This run uses the ASAP7 PDK with modified .lib files. The gates' delay, capacitance and power values were changed, so the results differ from those of the original ASAP7. The other PDK files (.lef, .gds, wire RC) are unchanged.

--- config.mk ---
export PLATFORM = asap7
export DESIGN_NAME = spi_counter_rx
export DESIGN_NICKNAME = d
export VERILOG_FILES = /design/src/rtl/spi_counter_pkg.sv /design/src/rtl/sync_ff.sv /design/src/rtl/spi_counter_rx.sv
export SDC_FILE = /design/constraint.sdc
export NUM_CORES = 1
export LEC_CHECK = 0
export BC_NLDM_LIB_FILES = /design/modified/asap7sc7p5t_AO_RVT_FF_nldm_211120.lib /design/modified/asap7sc7p5t_INVBUF_RVT_FF_nldm_220122.lib /design/modified/asap7sc7p5t_OA_RVT_FF_nldm_211120.lib /design/modified/asap7sc7p5t_SIMPLE_RVT_FF_nldm_211120.lib /design/modified/asap7sc7p5t_SEQ_RVT_FF_nldm_220123.lib
export BUFFER_PORTS_ARGS = -buffer_cell BUFx4_ASAP7_75t_R
export CAP_MARGIN = 5
export CORE_MARGIN = 1
export CORE_UTILIZATION = 58
export CORNER = BC
export DETAILED_ROUTE_END_ITERATION = 7
export GPL_TIMING_DRIVEN = 0
export PLACE_DENSITY = 0.85
export SYNTH_ARGS = -nofsm -noshare
export SYNTH_HDL_FRONTEND = slang
export SYNTH_SLANG_ARGS = --single-unit
--- constraint.sdc ---
# times in ps, capacitances in fF
create_clock -name clk -period 225 [get_ports clk]
set_clock_uncertainty 20 [all_clocks]
set_input_delay 45 -clock clk [delete_from_list [all_inputs] [get_ports clk]]
set_output_delay 45 -clock clk [all_outputs]
set_load 10 [all_outputs]
--- src/rtl/spi_counter_pkg.sv ---
// Shared definitions for the SPI counter link: receiver FSM states and word width.
package spi_counter_pkg;
    localparam int DATA_W_DEFAULT = 14;

    typedef enum logic [1:0] {
        IDLE,
        RX_HIGH,
        RX_LOW,
        WAIT_SS
    } state_t;
endpackage

--- src/rtl/sync_ff.sv ---
// Multi-stage flip-flop synchronizer for one asynchronous input bit.
module sync_ff #(
    parameter int   STAGES    = 2,
    parameter logic RESET_VAL = 1'b0
) (
    input  logic clk,
    input  logic reset,
    input  logic d,
    output logic q
);

    logic [STAGES-1:0] chain;

    // NOTE: sequential state uses non-blocking assignments so every stage samples the pre-edge value.
    always_ff @(posedge clk or negedge reset) begin
        if (!reset) begin
            chain <= {STAGES{RESET_VAL}};
        end else begin
            chain <= {chain[STAGES-2:0], d};
        end
    end

    assign q = chain[STAGES-1];

endmodule

--- src/rtl/spi_counter_rx.sv ---
// SPI mode-0 slave that receives a 2-byte frame and rebuilds a DATA_W-bit counter word.
module spi_counter_rx
    import spi_counter_pkg::*;
#(
    parameter int SYNC_STAGES = 2,
    parameter int DATA_W      = DATA_W_DEFAULT
) (
    input  logic              clk,
    input  logic              reset,
    input  logic              sclk,
    input  logic              mosi,
    input  logic              ss,
    output logic              miso,
    output logic [DATA_W-1:0] o_data,
    output logic              o_valid,
    output logic              o_frame_err
);

    logic sclk_s, mosi_s, ss_s;
    logic sclk_d, ss_d;
    logic strobe, ss_fall;

    state_t state, state_next;

    logic [7:0]        shift_q;
    logic [7:0]        byte_next;
    logic [2:0]        bit_cnt;
    logic [DATA_W-9:0] high_byte;
    logic              last_bit;

    logic clr, shift_en, load_high, complete, abort;

    sync_ff #(.STAGES(SYNC_STAGES), .RESET_VAL(1'b0)) u_sync_sclk (
        .clk(clk), .reset(reset), .d(sclk), .q(sclk_s)
    );
    sync_ff #(.STAGES(SYNC_STAGES), .RESET_VAL(1'b0)) u_sync_mosi (
        .clk(clk), .reset(reset), .d(mosi), .q(mosi_s)
    );
    sync_ff #(.STAGES(SYNC_STAGES), .RESET_VAL(1'b1)) u_sync_ss (
        .clk(clk), .reset(reset), .d(ss), .q(ss_s)
    );

    always_ff @(posedge clk or negedge reset) begin
        if (!reset) begin
            sclk_d <= 1'b0;
            ss_d   <= 1'b1;
        end else begin
            sclk_d <= sclk_s;
            ss_d   <= ss_s;
        end
    end

    assign strobe    = sclk_s & ~sclk_d;
    assign ss_fall   = ss_d & ~ss_s;
    assign byte_next = {shift_q[6:0], mosi_s};
    assign last_bit  = (bit_cnt == 3'd7);
    assign miso      = 1'b0;

    always_ff @(posedge clk or negedge reset) begin
        if (!reset) state <= IDLE;
        else        state <= state_next;
    end

    // NOTE: every always_comb output gets a default first, so no path can infer a latch.
    always_comb begin
        state_next = state;
        clr        = 1'b0;
        shift_en   = 1'b0;
        load_high  = 1'b0;
        complete   = 1'b0;
        abort      = 1'b0;
        case (state)
            IDLE: begin
                if (ss_fall) begin
                    state_next = RX_HIGH;
                    clr        = 1'b1;
                end
            end
            RX_HIGH: begin
                if (ss_s) begin
                    state_next = IDLE;
                    abort      = 1'b1;
                end else if (strobe) begin
                    shift_en = 1'b1;
                    if (last_bit) begin
                        load_high  = 1'b1;
                        state_next = RX_LOW;
                    end
                end
            end
            RX_LOW: begin
                // The final strobe wins over a simultaneous ss release: the frame is complete.
                if (strobe && last_bit) begin
                    shift_en   = 1'b1;
                    complete   = 1'b1;
                    state_next = WAIT_SS;
                end else if (ss_s) begin
                    state_next = IDLE;
                    abort      = 1'b1;
                end else if (strobe) begin
                    shift_en = 1'b1;
                end
            end
            WAIT_SS: begin
                if (ss_s) state_next = IDLE;
            end
            default: state_next = IDLE;
        endcase
    end

    always_ff @(posedge clk or negedge reset) begin
        if (!reset) begin
            shift_q     <= '0;
            bit_cnt     <= '0;
            high_byte   <= '0;
            o_data      <= '0;
            o_valid     <= 1'b0;
            o_frame_err <= 1'b0;
        end else begin
            o_valid     <= complete;
            o_frame_err <= abort;
            if (clr) begin
                shift_q <= '0;
                bit_cnt <= '0;
            end else if (shift_en) begin
                shift_q <= byte_next;
                bit_cnt <= bit_cnt + 3'd1;
            end
            if (load_high) high_byte <= byte_next[DATA_W-9:0];
            if (complete)  o_data    <= {high_byte, byte_next};
        end
    end

endmodule

--- asap7_excerpts/config.mk ---
# Excerpt of asap7/config.mk
# The design's config.mk overrides what is set with ?=.
export DONT_USE_CELLS          = *x1p*_ASAP7* *xp*_ASAP7*
export DONT_USE_CELLS          += SDF* ICG*
export PLACE_DENSITY ?= 0.60
export MIN_ROUTING_LAYER       ?= M2
export MIN_CLK_ROUTING_LAYER   ?= M4
export MAX_ROUTING_LAYER       ?= M7
--- asap7_excerpts/tech.lef ---
# Excerpt of asap7/lef/asap7_tech_1x_201209.lef
LAYER M1
  TYPE ROUTING ;
  DIRECTION VERTICAL ;
  PITCH 0.036 ;
  WIDTH 0.018 ;
END M1
LAYER M2
  TYPE ROUTING ;
  DIRECTION HORIZONTAL ;
  WIDTH 0.018 ;
  PITCH 0.045 0.036 ;
END M2
LAYER M3
  TYPE ROUTING ;
  DIRECTION VERTICAL ;
  PITCH 0.036 ;
  WIDTH 0.018 ;
END M3
LAYER M4
  TYPE ROUTING ;
  DIRECTION HORIZONTAL ;
  PITCH 0.048 ;
  WIDTH 0.024 ;
END M4
LAYER M5
  TYPE ROUTING ;
  DIRECTION VERTICAL ;
  PITCH 0.048 ;
  WIDTH 0.024 ;
END M5
LAYER M6
  TYPE ROUTING ;
  DIRECTION HORIZONTAL ;
  PITCH 0.064 ;
  WIDTH 0.032 ;
END M6
LAYER M7
  TYPE ROUTING ;
  DIRECTION VERTICAL ;
  PITCH 0.064 ;
  WIDTH 0.032 ;
  TYPE ROUTING ;
  DIRECTION VERTICAL ;
END M7
# Excerpt of asap7/lef/asap7sc7p5t_28_R_1x_220121a.lef
SITE asap7sc7p5t
  CLASS CORE ;
  SIZE 0.054 BY 0.270 ;
END asap7sc7p5t
--- asap7_excerpts/setRC.tcl ---
# Excerpt of asap7/setRC.tcl
# Resistance in kohm and capacitance in fF, per um of wire. Final timing uses extracted values instead.
set_layer_rc -layer M2 -resistance 4.62311E-02 -capacitance 1.84542E-01
set_layer_rc -layer M3 -resistance 3.63251E-02 -capacitance 1.53955E-01
set_layer_rc -layer M4 -resistance 2.03083E-02 -capacitance 1.89434E-01
set_layer_rc -layer M5 -resistance 1.93005E-02 -capacitance 1.71593E-01
set_layer_rc -layer M6 -resistance 1.18619E-02 -capacitance 1.76146E-01
set_layer_rc -layer M7 -resistance 1.25311E-02 -capacitance 1.47030E-01
set_wire_rc -signal -resistance 3.23151E-02 -capacitance 1.73323E-01
set_wire_rc -clock -resistance 5.13971E-02 -capacitance 1.44549E-01
--- asap7_excerpts/modified/cells.lib ---
/* modified .lib (not the original values) */
/* Excerpt of the modified library that the flow read. Cells: for some kinds of gate, the type with
   the most total area after synthesis (run 1). It also covers part of the worst setup path after
   synthesis (run 1). Delay tables are given for some arcs of that path, cut to the rows and columns
   near its slews and loads. Where several tables fit an arc's edges, the slowest sets its delay;
   tables that set no delay on this path are left out. Further tables are examples, with their first
   few index points only. All files have the units and conditions of the first. Everything else is
   left out. */
/* /design/modified/asap7sc7p5t_AO_RVT_FF_nldm_211120.lib (modified) */
library (asap7sc7p5t_AO_RVT_FF_nldm_211120) {
  delay_model : table_lookup;
  capacitive_load_unit (1,ff);
  leakage_power_unit : "1pW";
  time_unit : "1ps";
  voltage_unit : "1V";
  nom_voltage : 0.77;
  lu_table_template (delay_template_7x7_x1) {
    variable_1 : input_net_transition;
    variable_2 : total_output_net_capacitance;
  }
  power_lut_template (power_template_7x7_x1) {
    variable_1 : input_transition_time;
    variable_2 : total_output_net_capacitance;
  }
  cell (AOI21x1_ASAP7_75t_R) {
    area : 0.11664;
    leakage_power () {
      value : 45.2439;
    }
    pin (Y) {
      direction : output;
      function : "(!A1 * !B) + (!A2 * !B)";
      timing () {
        related_pin : "B";
        timing_sense : negative_unate;
        timing_type : combinational;
        when : "(A1 * !A2)";
        cell_fall (delay_template_7x7_x1) {
          index_1 ("5, 10, 20");
          index_2 ("0.36, 0.72");
          values ( \
            "4.49521, 5.20291", \
            "5.55736, 6.48864", \
            "6.92996, 8.177" \
          );
        }
      }
      internal_power () {
        related_pin : "B";
        when : "(!A1 * !A2)";
        rise_power (power_template_7x7_x1) {
          index_1 ("5, 10, 20");
          index_2 ("0.36, 0.72, 1.44");
          values ( \
            "0.42224, 0.428457, 0.434918", \
            "0.415134, 0.418583, 0.424667", \
            "0.420653, 0.421886, 0.4241" \
          );
        }
      }
    }
    pin (A1) {
      direction : input;
      capacitance : 1.52494;
      rise_capacitance : 1.50463;
      fall_capacitance : 1.52494;
    }
    pin (A2) {
      direction : input;
      capacitance : 1.34042;
      rise_capacitance : 1.33927;
      fall_capacitance : 1.34042;
    }
    pin (B) {
      direction : input;
      capacitance : 1.52719;
      rise_capacitance : 1.52719;
      fall_capacitance : 1.52413;
    }
  }
}
/* /design/modified/asap7sc7p5t_INVBUF_RVT_FF_nldm_220122.lib (modified) */
library (asap7sc7p5t_INVBUF_RVT_FF_nldm_211120) {
  lu_table_template (delay_template_7x7_x1) {
    variable_1 : input_net_transition;
    variable_2 : total_output_net_capacitance;
  }
  cell (BUFx3_ASAP7_75t_R) {
    area : 0.08748;
    leakage_power () {
      value : 110.895;
    }
    pin (Y) {
      direction : output;
      function : "A";
      timing () {
        related_pin : "A";
        timing_sense : positive_unate;
        timing_type : combinational;
        cell_rise (delay_template_7x7_x1) {
          index_1 ("5, 10, 20");
          index_2 ("1.44, 2.88");
          values ( \
            "12.0631, 13.8015", \
            "13.6529, 15.3687", \
            "16.4585, 18.1948" \
          );
        }
      }
    }
    pin (A) {
      direction : input;
      capacitance : 0.728189;
      rise_capacitance : 0.728034;
      fall_capacitance : 0.728189;
    }
  }
  cell (INVx1_ASAP7_75t_R) {
    area : 0.04374;
    leakage_power () {
      value : 30.0069;
    }
    pin (Y) {
      direction : output;
      function : "!A";
      timing () {
        related_pin : "A";
        timing_sense : negative_unate;
        timing_type : combinational;
        cell_rise (delay_template_7x7_x1) {
          index_1 ("5, 10");
          index_2 ("0.72, 1.44");
          values ( \
            "4.11845, 5.68443", \
            "5.29046, 7.01793" \
          );
        }
      }
    }
    pin (A) {
      direction : input;
      capacitance : 0.854645;
      rise_capacitance : 0.854598;
      fall_capacitance : 0.854645;
    }
  }
}
/* /design/modified/asap7sc7p5t_OA_RVT_FF_nldm_211120.lib (modified) */
library (asap7sc7p5t_OA_RVT_FF_nldm_211120) {
  lu_table_template (delay_template_7x7_x1) {
    variable_1 : input_net_transition;
    variable_2 : total_output_net_capacitance;
  }
  power_lut_template (power_template_7x7_x1) {
    variable_1 : input_transition_time;
    variable_2 : total_output_net_capacitance;
  }
  cell (OA21x2_ASAP7_75t_R) {
    area : 0.10206;
    leakage_power () {
      value : 104.186;
    }
    pin (Y) {
      direction : output;
      function : "(A1 * B) + (A2 * B)";
      timing () {
        related_pin : "A1";
        timing_sense : positive_unate;
        timing_type : combinational;
        cell_rise (delay_template_7x7_x1) {
          index_1 ("5, 10, 20");
          index_2 ("1.44, 2.88");
          values ( \
            "11.6773, 13.5666", \
            "12.7684, 14.6582", \
            "14.8604, 16.7307" \
          );
        }
      }
      internal_power () {
        related_pin : "B";
        when : "(!A1 * A2)";
        rise_power (power_template_7x7_x1) {
          index_1 ("5, 10");
          index_2 ("1.44, 2.88");
          values ( \
            "0.232155, 0.242899", \
            "0.225847, 0.235877" \
          );
        }
      }
    }
    pin (A1) {
      direction : input;
      capacitance : 0.531787;
      rise_capacitance : 0.524703;
      fall_capacitance : 0.531787;
    }
    pin (A2) {
      direction : input;
      capacitance : 0.557701;
      rise_capacitance : 0.557701;
      fall_capacitance : 0.557642;
    }
    pin (B) {
      direction : input;
      capacitance : 0.547236;
      rise_capacitance : 0.547236;
      fall_capacitance : 0.541157;
    }
  }
}
/* /design/modified/asap7sc7p5t_SIMPLE_RVT_FF_nldm_211120.lib (modified) */
library (asap7sc7p5t_SIMPLE_RVT_FF_nldm_250407) {
  lu_table_template (delay_template_7x7) {
    variable_1 : input_net_transition;
    variable_2 : total_output_net_capacitance;
  }
  cell (AND2x2_ASAP7_75t_R) {
    area : 0.08748;
    cell_leakage_power : 55.7476;
    leakage_power () {
      value : 55.7476;
    }
    pin (Y) {
      direction : output;
      function : "(A * B)";
      timing () {
        related_pin : "B";
        timing_sense : positive_unate;
        timing_type : combinational;
        cell_rise (delay_template_7x7) {
          index_1 ("20, 40, 80");
          index_2 ("1.44, 2.88");
          values ( \
            "23.1558, 26.2548", \
            "27.528, 30.6896", \
            "33.2159, 36.4354" \
          );
        }
      }
    }
    pin (A) {
      direction : input;
      capacitance : 0.588148;
      rise_capacitance : 0.588148;
      fall_capacitance : 0.576405;
    }
    pin (B) {
      direction : input;
      capacitance : 0.600091;
      rise_capacitance : 0.599185;
      fall_capacitance : 0.600091;
    }
  }
  cell (AND4x1_ASAP7_75t_R) {
    area : 0.10206;
    pin (Y) {
      direction : output;
      function : "(A * B * C * D)";
      timing () {
        related_pin : "D";
        timing_sense : positive_unate;
        timing_type : combinational;
        cell_rise (delay_template_7x7) {
          index_1 ("5, 10, 20, 40");
          index_2 ("0.72, 1.44, 2.88, 5.76, 11.52");
          values ( \
            "26.7105, 30.2905, 36.2947, 46.7046, 65.963", \
            "27.4506, 31.0273, 37.0239, 47.4378, 66.7008", \
            "28.7403, 32.3165, 38.3086, 48.7272, 67.9866", \
            "30.5211, 34.1858, 40.2766, 50.7996, 70.1293" \
          );
        }
      }
    }
    pin (A) {
      direction : input;
      capacitance : 0.683894;
      rise_capacitance : 0.682644;
      fall_capacitance : 0.683894;
    }
    pin (B) {
      direction : input;
      capacitance : 0.638413;
      rise_capacitance : 0.638413;
      fall_capacitance : 0.627449;
    }
    pin (C) {
      direction : input;
      capacitance : 0.636595;
      rise_capacitance : 0.636595;
      fall_capacitance : 0.624657;
    }
    pin (D) {
      direction : input;
      capacitance : 0.655258;
      rise_capacitance : 0.655258;
      fall_capacitance : 0.642562;
    }
  }
  cell (NAND2x1_ASAP7_75t_R) {
    area : 0.08748;
    cell_leakage_power : 59.8787;
    leakage_power () {
      value : 59.8787;
    }
    pin (Y) {
      direction : output;
      function : "(!A) + (!B)";
      timing () {
        related_pin : "A";
        timing_sense : negative_unate;
        timing_type : combinational;
        cell_rise (delay_template_7x7) {
          index_1 ("5, 10");
          index_2 ("0.72, 1.44, 2.88");
          values ( \
            "6.04885, 7.61062, 10.6465", \
            "7.3273, 8.8984, 11.9549" \
          );
        }
      }
    }
    pin (A) {
      direction : input;
      capacitance : 1.19767;
      rise_capacitance : 1.19767;
      fall_capacitance : 1.16029;
    }
    pin (B) {
      direction : input;
      capacitance : 1.19941;
      rise_capacitance : 1.19762;
      fall_capacitance : 1.19941;
    }
  }
  cell (NOR2x2_ASAP7_75t_R) {
    area : 0.1458;
    cell_leakage_power : 58.7189;
    leakage_power () {
      value : 58.7189;
    }
    pin (Y) {
      direction : output;
      function : "(!A * !B)";
      timing () {
        related_pin : "B";
        timing_sense : negative_unate;
        timing_type : combinational;
        cell_rise (delay_template_7x7) {
          index_1 ("20, 40");
          index_2 ("1.44, 2.88, 5.76, 11.52");
          values ( \
            "9.16494, 11.9177, 16.3746, 23.8392", \
            "11.5259, 15.0943, 20.9286, 30.0095" \
          );
        }
      }
    }
    pin (A) {
      direction : input;
      capacitance : 2.10831;
      rise_capacitance : 2.03878;
      fall_capacitance : 2.10831;
    }
    pin (B) {
      direction : input;
      capacitance : 2.22658;
      rise_capacitance : 2.22658;
      fall_capacitance : 2.22236;
    }
  }
  cell (OR3x1_ASAP7_75t_R) {
    area : 0.08748;
    cell_leakage_power : 72.8067;
    leakage_power () {
      value : 72.8067;
    }
    pin (Y) {
      direction : output;
      function : "(A) + (B) + (C)";
      timing () {
        related_pin : "A";
        timing_sense : positive_unate;
        timing_type : combinational;
        cell_rise (delay_template_7x7) {
          index_1 ("5, 10, 20");
          index_2 ("0.72, 1.44");
          values ( \
            "8.18813, 9.8942", \
            "9.3416, 11.0498", \
            "10.9172, 12.65" \
          );
        }
      }
    }
    pin (A) {
      direction : input;
      capacitance : 0.62101;
      rise_capacitance : 0.62101;
      fall_capacitance : 0.619844;
    }
    pin (B) {
      direction : input;
      capacitance : 0.582528;
      rise_capacitance : 0.571387;
      fall_capacitance : 0.582528;
    }
    pin (C) {
      direction : input;
      capacitance : 0.613955;
      rise_capacitance : 0.601505;
      fall_capacitance : 0.613955;
    }
  }
  cell (TIEHIx1_ASAP7_75t_R) {
    area : 0.04374;
    cell_leakage_power : 0.838901;
    leakage_power () {
      value : 0.838901;
    }
    pin (H) {
      direction : output;
      function : "1";
    }
  }
}
/* /design/modified/asap7sc7p5t_SEQ_RVT_FF_nldm_220123.lib (modified) */
library (asap7sc7p5t_SEQ_RVT_FF_nldm_220123) {
  lu_table_template (delay_template_7x7) {
    variable_1 : input_net_transition;
    variable_2 : total_output_net_capacitance;
  }
  power_lut_template (passive_power_template_7x1) {
    variable_1 : input_transition_time;
  }
  cell (DFFASRHQNx1_ASAP7_75t_R) {
    area : 0.37908;
    leakage_power () {
      value : 127.75;
    }
    pin (QN) {
      direction : output;
      function : "IQN";
      timing () {
        related_pin : "CLK";
        timing_sense : non_unate;
        timing_type : rising_edge;
        cell_fall (delay_template_7x7) {
          index_1 ("5, 10, 20");
          index_2 ("2.88, 5.76, 11.52");
          values ( \
            "34.1323, 41.1646, 52.5058", \
            "35.255, 42.2852, 53.6259", \
            "37.3023, 44.3329, 55.6716" \
          );
        }
      }
    }
    pin (CLK) {
      direction : input;
      capacitance : 0.488057;
      rise_capacitance : 0.488057;
      fall_capacitance : 0.487869;
      internal_power () {
        when : "(!D * !RESETN * !SETN * !QN)";
        rise_power (passive_power_template_7x1) {
          index_1 ("5, 10, 20");
          values ( \
            "0.37464, 0.369219, 0.363969" \
          );
        }
      }
    }
    pin (D) {
      direction : input;
      capacitance : 0.604726;
      rise_capacitance : 0.604726;
      fall_capacitance : 0.601896;
    }
    pin (RESETN) {
      direction : input;
      capacitance : 0.778822;
      rise_capacitance : 0.778822;
      fall_capacitance : 0.776294;
    }
    pin (SETN) {
      direction : input;
      capacitance : 1.12953;
      rise_capacitance : 1.12725;
      fall_capacitance : 1.12953;
    }
    ff (IQN,IQNN) {
      clear : "!SETN";
      clocked_on : "CLK";
      next_state : "!D";
      preset : "!RESETN";
    }
  }
}
Results with the modified .lib:
The excerpt's cells in the synthesized netlist (run 1):

Cells by type
* DFFASRHQNx1: number 42, area 15.921 um^2
* AOI21x1: number 13, area 1.516 um^2
* OA21x2: number 14, area 1.429 um^2
* NAND2x1: number 15, area 1.312 um^2
* INVx1: number 25, area 1.094 um^2
* AND2x2: number 9, area 0.787 um^2
* AND4x1: number 5, area 0.510 um^2
* BUFx3: number 5, area 0.437 um^2
* OR3x1: number 4, area 0.350 um^2
* NOR2x2: number 2, area 0.292 um^2
* TIEHIx1: number 1, area 0.044 um^2
* other types (20): number 36, area 4.272 um^2
* all cells: number 171, area 27.964 um^2

Slew, load and delay along the worst setup path after synthesis (run 1):

Ideal clock, no wire load.

* kind: reg-to-reg
* launch clock arrival: 0.0 ps

Arcs
* DFFASRHQNx1: arc CLK->QN, edge in and out rise->fall, slew at the input 0.0 ps, output load 5.40 fF, cell delay 39.2 ps
* NOR2x2: arc B->Y, edge in and out fall->rise, slew at the input 28.3 ps, output load 3.89 fF, cell delay 15.0 ps
* AND4x1: arc D->Y, edge in and out rise->rise, slew at the input 19.7 ps, output load 2.03 fF, cell delay 34.7 ps
* AND4x1: arc D->Y, edge in and out rise->rise, slew at the input 22.6 ps, output load 3.60 fF, cell delay 41.2 ps
* AND2x2: arc B->Y, edge in and out rise->rise, slew at the input 33.6 ps, output load 1.53 fF, cell delay 26.3 ps
* AOI21x1: arc B->Y, edge in and out rise->fall, slew at the input 11.6 ps, output load 0.60 fF, cell delay 6.4 ps

* arrival time: 162.8 ps
* required time: 200.4 ps
* path slack: 37.6 ps

Results with the modified .lib:
==> results.toml, run 1 <==
[worst_setup_path]
cp_data_arrival_time_ps = 216
cp_max_fo = 10
r2r-start = "state[1]"
r2r-end = "o_data[13]"
rr_worst_depth = 8
required_ps = 237
cp-start-kind = "flip-flop"
end_kind = "flip-flop"
critPathKind = "flip-flop to flip-flop"
reg2reg_slack_ps = 21

[synthesis]
async_reset_ff_frac = 1.00
ys_seq_area_frac = 0.569
synthCells = 171
synth.yosys.warnings = 1
syn_area_um2 = 28.0
synthFlopType = "DFFASRHQNx1"
synth.distinct_cells = 31
syn_avg_cell_area_um2 = 0.164
ys_ff_latch = 42

[place]
hpwl_um = 303
gp_congestion = 0.504
dp_cells = 282
portBuffers = 20

[cts]
cts.repair.resized = 0
hold_buffers = 3
clk_latency_ps = 41
cts_buffers = 5
cts-htree-levels = 2
cts_sinks = 42
clock_path_buffers = 2
clk_pin_slew_ps = 28
cts_tree = "done"
postCtsSetupBuffers = 0
cts_root_buffer = "BUFx2"

[global_route]
use_m4 = 0.0310
top_usage_layer = "M2"
gr-usage-all-layers = 0.0712
grtUsagem3 = 0.144
gr-total-overflow = 0
grt_pass1_vias = 1621
grt_pass1_wl_um = 714
use_m2 = 0.148
grt_max_degree = 43

[timing]
hold_viol_final = 0
rsz0062_at_grt = "false"
setup_viol = 0
fmax_ghz = 4.90
period_share = 0.907
final.min_clock_period_ps = 204
setup_tns_ps = 0
whs_ps = 3.76
drv_slew = 0
slew_headroom = 0.723
tightest_slew_ps = 88.6

[pwr]
powerDensity_nw_per_um2 = 19900
ir_worst_vdd_uv = 4090
power_uw = 691
p_leak_uw = 0.0134

[floorplanning]
io-pin-count = 22
dieArea_um2 = 80.0
start_util = 0.599
fp-row-count = 25
die_x_um = 8.94
die_height_um = 8.94
fp.coreArea_um2 = 46.7

[hold_path]
worst_hold_path_type = "flip-flop to flip-flop"
whs_path_depth = 1
hold_end = "u_sync_mosi.chain[1]"
hold_path.startpoint = "u_sync_mosi.chain[0]"

[finish]
drive_above_1_share = 0.348
nets = 251
areaGrowthSynthToFinish_pct = 23.9
final_cells = 297
diodes = 0

[drt]
via_per_inst = 5.87
dr.pass1.iters = 3
ant_nets = 0
drc_errors = 0
vias = 1744
wl_per_cell_um = 1.41
drt_iter0_drc = 42
drt-total-wl_um = 420

[job]
maxCapViolCount = 0

[outcome]
status = "finished clean"
-- layout make-up --
class / count / area (µm²)
Sequential cell: 42 / 15.9
Tie cell: 43 / 1.88
Fill cell: 216 / 12.0
Clock buffer: 8 / 0.889
Buffer: 10 / 1.14
Timing Repair Buffer: 27 / 2.55
Multi-Input combinational cell: 88 / 9.46
Inverter: 29 / 1.36
Tap cell: 50 / 1.46
-- critical path: stages, from the launching register on --
cell         delay (ps)
DFFASRHQNx1          35
BUFx6f               19
INVx4                 6
AND4x2               36
NAND3x1              11
INVx2                 9
BUFx12f              15
BUFx3                23
OA21x2               15
-- sequential cells by signal, indices dropped and copies added (netlist names) --
name	cells
shift_q	7
o_data	14
ss_d	1
state	2
sclk_d	1
o_frame_err	1
high_byte	6
u_sync_mosi.chain	2
bit_cnt	3
u_sync_ss.chain	2
o_valid	1
u_sync_sclk.chain	2
-- cells in the mapped netlist, types with 4 or more instances --
master | number | area (µm²)
OA21x2 | 14 | 1.43
BUFx3 | 5 | 0.437
OA22x2 | 7 | 1.02
AOI21x1 | 13 | 1.52
NAND2x1 | 15 | 1.31
AND2x2 | 9 | 0.787
OR3x1 | 4 | 0.350
AO21x1 | 4 | 0.350
INVx1 | 25 | 1.09
AND4x1 | 5 | 0.510
DFFASRHQNx1 | 42 | 15.9
-- metrics by stage --
| stage | setup WS [ps] | utilization | cell area (µm²) |
|---|---|---|---|
| after global routing | 17.1 | 0.743 | 34.7 |
| after global placement | 29.8 | 0.713 | 33.3 |
| after floorplan | 37.6 | - | 29.8 |
| after detailed placement | 26.8 | 0.713 | 33.3 |
| after CTS | 24.1 | 0.737 | 34.4 |
| final | 20.8 | 0.743 | 34.7 |
-- logic make-up (layout without fill, tap and decap cells) --
group / after synthesis / count (layout) / share of synthesized area
flops: 42 / 42 / 0.569
other cells: 2 / 43 / 0.00313
compound gates: 46 / 46 / 0.194
simple gates: 42 / 42 / 0.144
buf+inv: 39 / 74 / 0.0892
-- where the power goes --
group | internal [µW] | total, µW | switching, µW | leakage (µW)
clock network | 120 | 207 | 87.0 | 0.000573
logic | 64.2 | 133 | 69.0 | 0.00972
registers | 296 | 351 | 54.7 | 0.00307
total | 480 | 691 | 211 | 0.0134
-- metal layers --
metal / wire, µm / part of all wire / vias up
M6: 0 / 0 / 0
M7: 0 / 0 / -
M1: - / - / 663
M4: 36 / 0.086 / 19
M3: 217 / 0.52 / 88
M2: 150 / 0.36 / 974
M5: 15 / 0.036 / 0
-- placed cells by master (no fill, tap or decap) --
cell,n
INVx2,3
AOI211x1,1
AND3x1,3
NAND2x1,15
NOR2x2,2
INVx4,1
OA21x2,14
OAI21x1,1
AND5x1,1
OR5x1,1
NAND3x1,1
TIEHIx1,42
BUFx4,20
BUFx6f,2
OA22x2,7
OR3x1,4
AO22x1,1
INVx1,25
OAI22x1,1
OA211x2,2
AND2x2,9
AOI21x1,13
BUFx12f,1
DFFASRHQNx1,42
OA31x2,1
AO21x2,1
AND4x1,5
BUFx2,14
BUFx3,5
AO21x1,4
TIELOx1,1
AND4x2,1
BUFx8,3
-- worst max-delay path by stage --
stage	from	endpoint	slack [ps]
2_1_floorplan	bit_cnt[1]	high_byte[0]	38
3_3_place_gp	bit_cnt[1]	high_byte[1]	30
3_5_place_dp	bit_cnt[1]	high_byte[0]	27
4_1_cts	state[1]	bit_cnt[0]	24
5_1_grt	state[1]	o_data[13]	17
6_report	state[1]	o_data[13]	21
Note: power is estimated with default switching activity, not from simulation.
==> run 2, diff against run 1 <==
--- a/config.mk
+++ b/config.mk
@@ -12,7 +12,6 @@
 export CORE_UTILIZATION = 58
 export CORNER = BC
 export DETAILED_ROUTE_END_ITERATION = 7
-export GPL_TIMING_DRIVEN = 0
 export PLACE_DENSITY = 0.85
 export SYNTH_ARGS = -nofsm -noshare
 export SYNTH_HDL_FRONTEND = slang
==> constraint.sdc (replaced) <==
# times in ps, capacitances in fF
create_clock -name clk -period 225 [get_ports clk]
set_clock_uncertainty 20 [all_clocks]
set_input_delay 45 -clock clk [delete_from_list [all_inputs] [get_ports clk]]
set_output_delay 45 -clock clk [all_outputs]
set_load 5 [all_outputs]
Results with the modified .lib:
==> results.toml, run 2 (synthesis results as in run 1) <==
[outcome]
status = "finished clean"

[worst_setup_path]
reg2reg_slack_ps = 22
worstPathCellList = "NOR2x2, AND4x1, AND4x1, AND2x2, AOI21x1"
end_kind = "flip-flop"
required_ps = 241
critPathKind = "flip-flop to flip-flop"
r2r-start = "bit_cnt[1]"
cp_slowest_stage_delay_ps = 46
cp_max_fo = 6
critPathTopFamily = "simple AND/OR/NAND/NOR gates"
rr_worst_depth = 5
r2r-end = "high_byte[3]"
cp_num_buf_inv = 0
crit_path_frequent_cell = "AND4x1"
cp-start-kind = "flip-flop"
crit_slowest_cell = "DFFASRHQNx1"
cp_data_arrival_time_ps = 219

[finish]
multi_input_area_um2 = 9.46
nets = 242
seq_area_um2 = 15.9
reg.largest.list = "o_data (14), shift_q (7), high_byte (6)"
post-route-util = 0.716
final_cell_mix = "DFFASRHQNx1 (42), TIEHIx1 (42), INVx1 (25)"
fill_cells = 243
areaGrowthSynthToFinish_pct = 19.5
drive_above_1_share = 0.324
diodes = 0
largest_reg_flops = 14
regMostFlops = "o_data"

[hold_path]
worst_hold_path_type = "primary input to asynchronous set/reset pin"

[floorplanning]
io-pin-count = 22
die_x_um = 8.94
start_util = 0.599
die_height_um = 8.94
dieArea_um2 = 80.0
fp.coreArea_um2 = 46.7
fp-row-count = 25

[pwr]
p_sw_frac = 0.332
p_leak_uw = 0.0121
p_int_uw = 412
powerDensity_nw_per_um2 = 18400
p_clk_frac = 0.230
seq_power_share = 0.578
combPwrFrac = 0.192
switchingPower_uw = 205
ir_worst_vdd_uv = 4390

[cts]
clock_path_buffers = 2
cts-htree-levels = 2
postCtsSetupBuffers = 0
cts_tree = "done"
cts.repair.resized = 0
cts_buffers = 5
clk_latency_ps = 42
clk_pin_slew_ps = 28
cts_sinks = 42
cts_root_buffer = "BUFx2"

[drt]
wl_m2_um = 142
wl_m3_um = 202
drc_errors = 0
dr.pass1.iters = 2
drt_iter0_drc = 45
dr_wl_m4_um = 39
via_per_inst = 5.77
drt-total-wl_um = 396
route.top_layer_used = "M5"
wl_per_cell_um = 1.38
ant_nets = 0
vias = 1662

[place]
hpwl_um = 302
portBuffers = 20
gp_congestion = 0.495

[global_route]
gr-total-overflow = 0
gr-usage-all-layers = 0.0679
grt_max_degree = 43
grt_pass1_vias = 1557
grt_pass1_wl_um = 681

[timing]
final.min_clock_period_ps = 203
drv_slew = 0
rsz0062_at_grt = "false"
setup_tns_ps = 0
hold_viol_final = 0
slew_headroom = 0.756
setup_viol = 0
period_share = 0.902
fmax_ghz = 4.93
tightest_slew_ps = 78.1

[job]
maxCapViolCount = 0
-- run 2: changes by cell type in the layout (fill, tap and decap cells not counted), sizes merged --
cell | before | now
BUF | 45 | 35
INV | 29 | 30
-- run 2: cell type report --
cell class              count  share of cell area
repair buffers             28              0.0829
clock buffers               7              0.0153
tie cells                  43              0.0563
clock inverters             1             0.00175
flip-flops and latches     42               0.476
multi-input cells          88               0.283
inverters                  29              0.0406
well taps                  50              0.0436
-- run 2: layer usage --
layer,vias to the layer above,GRT usage
M3,75,0.138
M5,0,0.0231
M6,0,0
M7,-,0
M1,645,-
M2,929,0.140
M4,13,0.0315
-- run 2: stage by stage --
step                hold WS (ps)  total power [µW]  std cells  area (µm²)  worst slack [ps]
global route                2.61               634        288        33.4              16.2
CTS                        0.370               617        285        33.2              22.7
floorplan                   2.86               459        212        29.8              37.6
detailed placement          3.63               480        274        32.4              27.3
finish                      2.64               616        288        33.4              22.1
global placement            2.91               476        274        32.4              28.6
-- run 2: worst max path at each step --
stage	start	endpoint	slack (ps)	depth (start not counted)
2_1_floorplan	bit_cnt[1]	high_byte[0]	38	5
6_report	bit_cnt[1]	high_byte[3]	22	5
3_5_place_dp	state[1]	bit_cnt[2]	27	5
4_1_cts	bit_cnt[1]	high_byte[4]	23	5
5_1_grt	bit_cnt[1]	high_byte[3]	16	5
3_3_place_gp	state[1]	bit_cnt[2]	29	5
-- run 2: power groups by stage --
stage | sequential (µW) | clock [µW] | combinational [µW]
3_5_place_dp | 364 | 0 | 115
4_1_cts | 357 | 143 | 117
5_1_grt | 360 | 150 | 125
2_1_floorplan | 353 | 0 | 105
3_3_place_gp | 363 | 0 | 113
6_report | 356 | 142 | 118
-- run 2: repair_timing --
action	CTS	global route
hold endpoints to repair	3	3
hold buffers	3	3
setup endpoints to repair	0	0
